===== config.mk =====
export PLATFORM = asap7
export DESIGN_NAME = wci_initiator
export DESIGN_NICKNAME = d
export VERILOG_FILES = /design/src/rtl/wci_pkg.sv /design/src/rtl/wci_init_timer.sv /design/src/rtl/wci_initiator.sv
export SDC_FILE = /design/constraint.sdc
export NUM_CORES = 1
export LEC_CHECK = 0
export BUFFER_PORTS_ARGS = -buffer_cell BUFx2_ASAP7_75t_R
export CORE_ASPECT_RATIO = 1.25
export CORE_MARGIN = 1
export CORE_UTILIZATION = 45
export CORNER = TC
export DETAILED_ROUTE_END_ITERATION = 8
export PLACE_DENSITY_LB_ADDON = 0.25
export REMOVE_ABC_BUFFERS = 1
export SETUP_SLACK_MARGIN = 20.0
export SYNTH_ARGS = -nofsm -noshare
export SYNTH_HDL_FRONTEND = slang
export SYNTH_SLANG_ARGS = --single-unit

===== constraint.sdc =====
# times in ps, capacitances in fF
create_clock -name CLK -period 220 [get_ports CLK]
set_clock_uncertainty 10 [all_clocks]
set_input_delay 33 -clock CLK [delete_from_list [all_inputs] [get_ports CLK]]
set_output_delay 33 -clock CLK [all_outputs]
set_load 5 [all_outputs]

===== src/rtl/wci_pkg.sv =====
// Shared encodings for the WCI initiator: OCP command/response codes,
// response status codes and the initiator state enum.
package wci_pkg;

  typedef enum logic [2:0] {
    MCMD_IDLE = 3'd0,
    MCMD_WR   = 3'd1,
    MCMD_RD   = 3'd2
  } mcmd_e;

  typedef enum logic [1:0] {
    SRESP_NULL = 2'd0,
    SRESP_DVA  = 2'd1,
    SRESP_FAIL = 2'd2,
    SRESP_ERR  = 2'd3
  } sresp_e;

  localparam logic [1:0] RSP_OK      = 2'd0;
  localparam logic [1:0] RSP_FAIL    = 2'd1;
  localparam logic [1:0] RSP_ERR     = 2'd2;
  localparam logic [1:0] RSP_TIMEOUT = 2'd3;

  typedef enum logic [1:0] {
    ST_IDLE  = 2'd0,
    ST_ISSUE = 2'd1,
    ST_WAIT  = 2'd2,
    ST_RESP  = 2'd3
  } state_e;

  // Only called with a non-NULL response.
  function automatic logic [1:0] resp_to_code(input logic [1:0] sresp);
    case (sresp)
      SRESP_DVA:  resp_to_code = RSP_OK;
      SRESP_FAIL: resp_to_code = RSP_FAIL;
      default:    resp_to_code = RSP_ERR;
    endcase
  endfunction

endpackage


===== src/rtl/wci_init_timer.sv =====
// Clearable, saturating up-counter; o_tc is high while the count is all ones.
module wci_init_timer #(
  parameter int unsigned WIDTH = 16
) (
  input  logic CLK,
  input  logic RST_N,
  input  logic i_clr,
  input  logic i_en,
  output logic o_tc
);

  logic [WIDTH-1:0] r_cnt;

  always_ff @(posedge CLK or negedge RST_N) begin
    if (!RST_N) begin
      r_cnt <= '0;
    end else if (i_clr) begin
      r_cnt <= '0;
    end else if (i_en && !o_tc) begin
      r_cnt <= r_cnt + 1'b1;
    end
  end

  assign o_tc = &r_cnt;

endmodule


===== src/rtl/wci_initiator.sv =====
// WCI master: one control-plane request at a time, issued as an OCP command.
// Optional response timeout and abort pulse under `WCI_INITIATOR_TIMEOUT_EN.
module wci_initiator
  import wci_pkg::*;
#(
  parameter int unsigned TIMEOUT_LOG2 = 16
) (
  input  logic        CLK,
  input  logic        RST_N,
  input  logic        req_valid,
  output logic        req_ready,
  input  logic        req_write,
  input  logic        req_space,
  input  logic [31:0] req_addr,
  input  logic [31:0] req_data,
  input  logic [3:0]  req_be,
  output logic        rsp_valid,
  input  logic        rsp_ready,
  output logic [31:0] rsp_data,
  output logic [1:0]  rsp_code,
  input  logic        big_endian,
  output logic [2:0]  wci_MCmd,
  output logic        wci_MAddrSpace,
  output logic [3:0]  wci_MByteEn,
  output logic [31:0] wci_MAddr,
  output logic [31:0] wci_MData,
  input  logic [1:0]  wci_SResp,
  input  logic [31:0] wci_SData,
  input  logic        wci_SThreadBusy,
  input  logic [1:0]  wci_SFlag,
  output logic [1:0]  wci_MFlag,
  output logic        attention,
  output logic        present,
  output logic        stray_resp
);

  if (TIMEOUT_LOG2 < 1 || TIMEOUT_LOG2 > 31) begin : g_bad_timeout_log2
    $error("wci_initiator: TIMEOUT_LOG2 out of range");
  end

  state_e      r_state, w_state_next;
  logic        r_req_ready, w_req_ready_next;
  logic        r_write, w_write_next;
  logic [2:0]  r_mcmd, w_mcmd_next;
  logic        r_mspace, w_mspace_next;
  logic [3:0]  r_mbe, w_mbe_next;
  logic [31:0] r_maddr, w_maddr_next;
  logic [31:0] r_mdata, w_mdata_next;
  logic        r_abort, w_abort_next;
  logic        r_rsp_valid, w_rsp_valid_next;
  logic [31:0] r_rsp_data, w_rsp_data_next;
  logic [1:0]  r_rsp_code, w_rsp_code_next;
  logic        r_mflag1, r_attention, r_present, r_stray;

  logic w_accept, w_resp, w_timeout;

  assign w_accept = (r_state == ST_IDLE) && r_req_ready && req_valid;
  assign w_resp   = (wci_SResp != SRESP_NULL);

`ifdef WCI_INITIATOR_TIMEOUT_EN
  logic w_tc;

  wci_init_timer #(.WIDTH(TIMEOUT_LOG2)) u_timer (
    .CLK   (CLK),
    .RST_N (RST_N),
    .i_clr (w_accept),
    .i_en  ((r_state == ST_ISSUE) || (r_state == ST_WAIT)),
    .o_tc  (w_tc)
  );

  // A response arriving in the terminal cycle takes priority over the timeout.
  assign w_timeout = w_tc && ((r_state == ST_ISSUE) || ((r_state == ST_WAIT) && !w_resp));
`else
  assign w_timeout = 1'b0;
`endif

  always_comb begin
    w_state_next     = r_state;
    w_write_next     = r_write;
    w_mcmd_next      = r_mcmd;
    w_mspace_next    = r_mspace;
    w_mbe_next       = r_mbe;
    w_maddr_next     = r_maddr;
    w_mdata_next     = r_mdata;
    w_abort_next     = 1'b0;
    w_rsp_valid_next = r_rsp_valid;
    w_rsp_data_next  = r_rsp_data;
    w_rsp_code_next  = r_rsp_code;
    case (r_state)
      ST_IDLE: begin
        if (w_accept) begin
          w_state_next  = ST_ISSUE;
          w_write_next  = req_write;
          w_mcmd_next   = req_write ? MCMD_WR : MCMD_RD;
          w_mspace_next = req_space;
          w_mbe_next    = req_be;
          w_maddr_next  = req_addr;
          w_mdata_next  = req_data;
        end
      end
      ST_ISSUE: begin
        if (w_timeout) begin
          w_state_next     = ST_RESP;
          w_mcmd_next      = MCMD_IDLE;
          w_abort_next     = 1'b1;
          w_rsp_valid_next = 1'b1;
          w_rsp_code_next  = RSP_TIMEOUT;
          w_rsp_data_next  = '0;
        end else if (!wci_SThreadBusy) begin
          w_state_next = ST_WAIT;
          w_mcmd_next  = MCMD_IDLE;
        end
      end
      ST_WAIT: begin
        if (w_resp) begin
          w_state_next     = ST_RESP;
          w_rsp_valid_next = 1'b1;
          w_rsp_code_next  = resp_to_code(wci_SResp);
          w_rsp_data_next  = (!r_write && (wci_SResp == SRESP_DVA)) ? wci_SData : '0;
        end else if (w_timeout) begin
          w_state_next     = ST_RESP;
          w_abort_next     = 1'b1;
          w_rsp_valid_next = 1'b1;
          w_rsp_code_next  = RSP_TIMEOUT;
          w_rsp_data_next  = '0;
        end
      end
      ST_RESP: begin
        if (rsp_ready) begin
          w_state_next     = ST_IDLE;
          w_rsp_valid_next = 1'b0;
          w_rsp_data_next  = '0;
          w_rsp_code_next  = RSP_OK;
        end
      end
      default: w_state_next = ST_IDLE;
    endcase
    w_req_ready_next = (w_state_next == ST_IDLE);
  end

  always_ff @(posedge CLK or negedge RST_N) begin
    if (!RST_N) begin
      r_state     <= ST_IDLE;
      r_req_ready <= 1'b0;
      r_write     <= 1'b0;
      r_mcmd      <= MCMD_IDLE;
      r_mspace    <= 1'b0;
      r_mbe       <= '0;
      r_maddr     <= '0;
      r_mdata     <= '0;
      r_abort     <= 1'b0;
      r_rsp_valid <= 1'b0;
      r_rsp_data  <= '0;
      r_rsp_code  <= RSP_OK;
      r_mflag1    <= 1'b0;
      r_attention <= 1'b0;
      r_present   <= 1'b0;
      r_stray     <= 1'b0;
    end else begin
      r_state     <= w_state_next;
      r_req_ready <= w_req_ready_next;
      r_write     <= w_write_next;
      r_mcmd      <= w_mcmd_next;
      r_mspace    <= w_mspace_next;
      r_mbe       <= w_mbe_next;
      r_maddr     <= w_maddr_next;
      r_mdata     <= w_mdata_next;
      r_abort     <= w_abort_next;
      r_rsp_valid <= w_rsp_valid_next;
      r_rsp_data  <= w_rsp_data_next;
      r_rsp_code  <= w_rsp_code_next;
      r_mflag1    <= big_endian;
      r_attention <= wci_SFlag[0];
      r_present   <= wci_SFlag[1];
      r_stray     <= w_resp && (r_state != ST_WAIT);
    end
  end

  assign req_ready      = r_req_ready;
  assign rsp_valid      = r_rsp_valid;
  assign rsp_data       = r_rsp_data;
  assign rsp_code       = r_rsp_code;
  assign wci_MCmd       = r_mcmd;
  assign wci_MAddrSpace = r_mspace;
  assign wci_MByteEn    = r_mbe;
  assign wci_MAddr      = r_maddr;
  assign wci_MData      = r_mdata;
  assign wci_MFlag      = {r_mflag1, r_abort};
  assign attention      = r_attention;
  assign present        = r_present;
  assign stray_resp     = r_stray;

endmodule

* Word-level counts from Yosys, hierarchy flattened
Index checks and enable logic that the tools add are counted.
** Word-level totals
- Register bits :: 115
- Bits of input ports :: 112
- Output and inout port bits :: 113
** Operators by class
- Equal/unequal tests :: 10
- Multiplexer cells :: 20
- Reduce and logical (&&, ||, !) cells :: 13
** Operators by type and width (number)
- $mux W32 :: 3
- $pmux W32 S2 :: 1
- $mux W2 :: 7
- $ne A2 B2 Y1 const B :: 5
- $pmux W2 S2 :: 2
- $pmux W2 S4 :: 1
- $eq A2 B2 Y1 const B :: 3
- $mux W3 :: 2
- $pmux W3 S2 :: 1
- $reduce_and A3 Y1 :: 2
- $reduce_bool A2 Y1 :: 3
- $eq A2 B1 Y1 const B :: 2
- $logic_and A1 B1 Y1 :: 4
- $logic_not A2 Y1 :: 2
- $mux W1 :: 2
- $pmux W1 S2 :: 1
- $reduce_and A2 Y1 :: 1
- $logic_not A1 Y1 :: 1

* Logic depth before layout (Yosys ltp)
- Word-level depth :: 6
- Depth in mapped cells :: 6
- Mapped depth without buffers :: 3

* Worst setup path before layout
OpenSTA, ideal clock, no wires.
- Path type :: register to register
- Start :: reg r_state[1]
- End :: reg r_rsp_data[10] (netlist: rsp_data[10])
- Arrival time :: 198.4 ps
- Setup slack :: -9.4 ps
- Stages on the path, launching flop included :: 6
- Path buffers :: 2
- Path through :: DFFASRHQNx1 -> BUFx6f -> INVx3 -> AND5x1 -> BUFx2 -> AO22x1
** Between the ends
- Longest elaborated chain between the ends :: 3
** RTL lines
- start: declaration :: RTL line wci_initiator.sv:41 : state_e r_state, w_state_next;
- start signal: assignment :: RTL line wci_initiator.sv:160 : r_state <= w_state_next;
- $eq A2 B2 Y1 :: RTL line wci_initiator.sv:89 : case (r_state)
- $ne A2 B2 Y1 (no line) / $reduce_bool A2 Y1 (equally long branches)
- $reduce_and A3 Y1 (no line)
- end signal: assignment :: RTL line wci_initiator.sv:170 : r_rsp_data <= w_rsp_data_next;
- end: declaration :: RTL line wci_initiator.sv:51 : logic [31:0] r_rsp_data, w_rsp_data_next;
Several ways; a longest one is shown, not always the timed one.
A chain may end at the register's enable or synchronous reset.

* Final worst setup path
- Start :: reg r_req_ready (netlist: req_ready)
- End :: reg r_mcmd[0] (netlist: wci_MCmd[0])
** Between the ends
- Longest elaborated chain between the ends :: 4
** RTL lines
- start: declaration :: RTL line wci_initiator.sv:42 : logic r_req_ready, w_req_ready_next;
- start signal: assignment :: RTL line wci_initiator.sv:161 : r_req_ready <= w_req_ready_next;
- $logic_and A1 B1 Y1 (2 in series) :: RTL line wci_initiator.sv:57 : assign w_accept = (r_state == ST_IDLE) && r_req_ready && req_valid;
- $ne A2 B2 Y1 (no line)
- $reduce_and A3 Y1 (no line)
- end signal: assignment :: RTL line wci_initiator.sv:163 : r_mcmd <= w_mcmd_next;
- end: declaration :: RTL line wci_initiator.sv:44 : logic [2:0] r_mcmd, w_mcmd_next;
No other way between the ends.

==> flow_summary.yaml <==
detailed_routing:
  routedWlPerCell_um: 2.19
  vias: 8203
  vias_per_cell: 6.33
  wl_um: 2840
  drtPass1Iterations: 4
  drc: 0
  drt_iter0_drc: 183
  drtAntennaViolNets: 0
clock_tree:
  cts_buffer_depth: 2
  htree_levels: 4
  cts.sinks: 114
  clkTransAtPathRegs_ps: 14
  clock_latency_ps: 82
  cts_buffers: 17
  cts_root_buffer: "BUFx4"
  cts_tree: "done"
sta:
  period_minus_slack_ps: 251
  rsz0062_at_grt: "true"
  worst_slew_pin_slew_ps: 98.1
  setup_ws_ps: -30.9
  finalMaxSlewViolations: 0
  final.period_utilization_pct: 114
  max-slew-margin-rel_pct: 69.3
  fmax_ghz: 3.99
  hold_viol: 0
  finalSetupViolations: 212
die:
  pin_count: 225
  coreArea_sq_um: 159
  die_x_um: 13.4
  die_h_um: 16.2
  start_util_pct: 45.8
  rows: 52
  die_area_sq_um: 217
critical_path:
  endpoint_kind: "flop"
  cpMaxStageDelayCell: "DFFASRHQNx1"
  critPathMaxFanout: 6
  crit_family: "buffers and inverters"
  crit_type: "reg2reg"
  crit_path_frequent_cell: "BUFx12f"
  crit_buf_inv: 5
  worst_ep_required_time_ps: 272
  critPathMaxStageDelay_ps: 66
  arrival_ps: 303
  cp_cell_sequence: "INVx2 > BUFx3 > BUFx6f > BUFx12f > BUFx12f > AND4x1 > AO21x1"
  startpoint_type: "flop"
power_and_ir_drop:
  seq_power_share_pct: 24.7
  p_per_area_nw_per_um2: 28700
  intPower_w: 0.00242
  leakagePower_nw: 123
  combPwrFrac_pct: 57.4
  p_sw_share_pct: 38.6
  power_switching_w: 0.00152
  clock_power_share_pct: 17.9
  peakVddDrop_v: 0.00936
run_status:
  violations: "setup timing"
  status: "finished, violations left"
synthesis:
  yosysWarnings: 1
  syn_inst: 480
  synth_top_area_share_pct: 59.3
  avgSynthCellArea_sq_um: 0.152
  synth_top_area_cell: "DFFASRHQNx1"
  synth_seq_area_share_pct: 59.3
  synth-seq-cells: 114
  synth_area_leaders: "DFFASRHQNx1 (59%), AND4x1 (9.8%), AO21x1 (8.6%)"
  netlist_area_sq_um: 72.9
  netlist-cell-type-count: 26
job:
  drv_cap: 0
final_layout:
  area_growth_pct: 88.7
  fin_nets: 1291
  layout.cells.non_filler: 1296
  diodes: 0
  post-route-util_pct: 86.4
  layout-drive-gt1-share_pct: 58.0
placed_design:
  dpl.hpwl_um: 1320
  portBuffers: 222
  routabilityCongestion: 0.564
  place_ws_ps: -5.38
  placedCellCount: 897
grt:
  grtUsageTotal_pct: 13.9
  first_global_vias: 7418
  grt_pass1_wl_um: 3800
  grt_max_degree: 71
  overflow: 0
min_path:
  hp-class: "in2reg"
==> worst reg2reg max path, stage by stage (launching register included) <==
cell and delay, ps:
DFFASRHQNx1 66, INVx2 20, BUFx3 21, BUFx6f 17, BUFx12f 21, BUFx12f 21
AND4x1 37, AO21x1 20
==> sequential cells by signal (all words and copies together) (netlist names), 2 cells and up <==
register / flops
r_state: 2
rsp_data: 32
rsp_code: 2
wci_MData: 32
wci_MAddr: 32
wci_MByteEn: 4
wci_MCmd: 2
==> cell usage in the layout (no fill, tap or decap), types with 2 or more instances in the layout <==
cell type,n
AO22x2,32
INVx5,2
AND4x1,70
BUFx10,20
INVx1,113
DFFASRHQNx1,114
BUFx3,177
AOI21x1,6
INVx4,5
BUFx12f,22
INVx3,4
NOR2x1,3
TIELOx1,2
OA21x2,3
OA211x2,2
BUFx8,2
BUFx6f,39
TIEHIx1,114
INVx2,7
AO21x1,72
BUFx2,369
==> metrics by stage <==
step	setup TNS (ps)	area [sq um]	total power [W]	hold WS (ps)
floorplan	-15081	74.3	0.00192	1.84
global placement	-13.0	96.0	0.00239	22.8
detailed placement	-93.6	96.0	0.00241	22.8
CTS	-2187	127	0.00363	-25.3
global route	-3821	138	0.00403	2.92
finish	-2834	138	0.00394	4.18
==> layer usage <==
layer  routed length (um)  global-route usage (%)
M2                    804                    28.6
M3                   1490                    29.9
M4                    445                    5.58
M5                    104                    3.56
M6                      0                       0
M7                      0                       0
==> synthesized netlist by cell type, drive strengths merged <==
| cell type | instances |
|---|---|
| DFFASRHQN | 114 |
| TIEHI | 1 |
| AO32 | 1 |
| OR4 | 1 |
| NOR3 | 1 |
| OA211 | 2 |
| NOR2 | 3 |
| BUF | 43 |
| AO21 | 72 |
| AND3 | 1 |
| OA21 | 3 |
| TIELO | 1 |
| AND5 | 1 |
| NAND2 | 1 |
| AND2 | 1 |
| AND4 | 70 |
| INV | 121 |
| OAI21 | 1 |
| AO211 | 1 |
| AOI21 | 6 |
| OR3 | 1 |
| AO22 | 33 |
| AO31 | 1 |
==> worst paths after layout <==
kind / from / to / slack, ps / depth (start not counted)
setup / recovery: req_ready / wci_MCmd[0] / -31 / 7
hold / removal: rsp_ready / req_ready / 4 / 4
setup reg to reg: req_ready / wci_MCmd[0] / -31 / 7
hold reg to reg: wci_MAddr[16] / wci_MAddr[16] / 61 / 2
max in group asynchronous: RST_N / r_write / 113 / 6
min in group asynchronous: RST_N / rsp_data[0] / 8 / 5
==> power groups by stage <==
stage	Combinational, W	Clock, W	Sequential, W
finish	0.00226	0.000707	0.000974
detailed placement	0.00143	0	0.000977
CTS	0.00196	0.000705	0.000964
floorplan	0.000943	0	0.000977
global placement	0.00142	0	0.000973
global route	0.00232	0.000728	0.000982
==> logic make-up (layout without fill, tap and decap cells) <==
| family | after synthesis | after routing | share of synthesized area (%) |
|---|---|---|---|
| other | 2 | 116 | 0.120 |
| buffers and inverters | 164 | 761 | 12.2 |
| and+or+nand+nor | 80 | 81 | 11.2 |
| AOI/OAI and AO/OA | 120 | 120 | 17.2 |
| DFF | 114 | 114 | 59.3 |
==> cell type report <==
cell class	count	area (sq um)
clock buffers	22	4.33
clock inverters	10	0.860
repair buffers	608	54.0
well taps	104	3.03
fillers	567	21.6
inverters	121	5.42
multi-input cells	201	21.6
flip-flops and latches	114	43.2
tie cells	116	5.07
==> repair_timing <==
item | CTS | global route
cloned | 23 | 4
setup buffers | 40 | 42
endpoints found under the setup margin | 217 | 221
hold endpoints to repair | 227 | 51
hold buffers | 200 | 59
gates resized for setup | 214 | 59
pin swaps | 43 | 25
(Power assumes the default switching activity.)
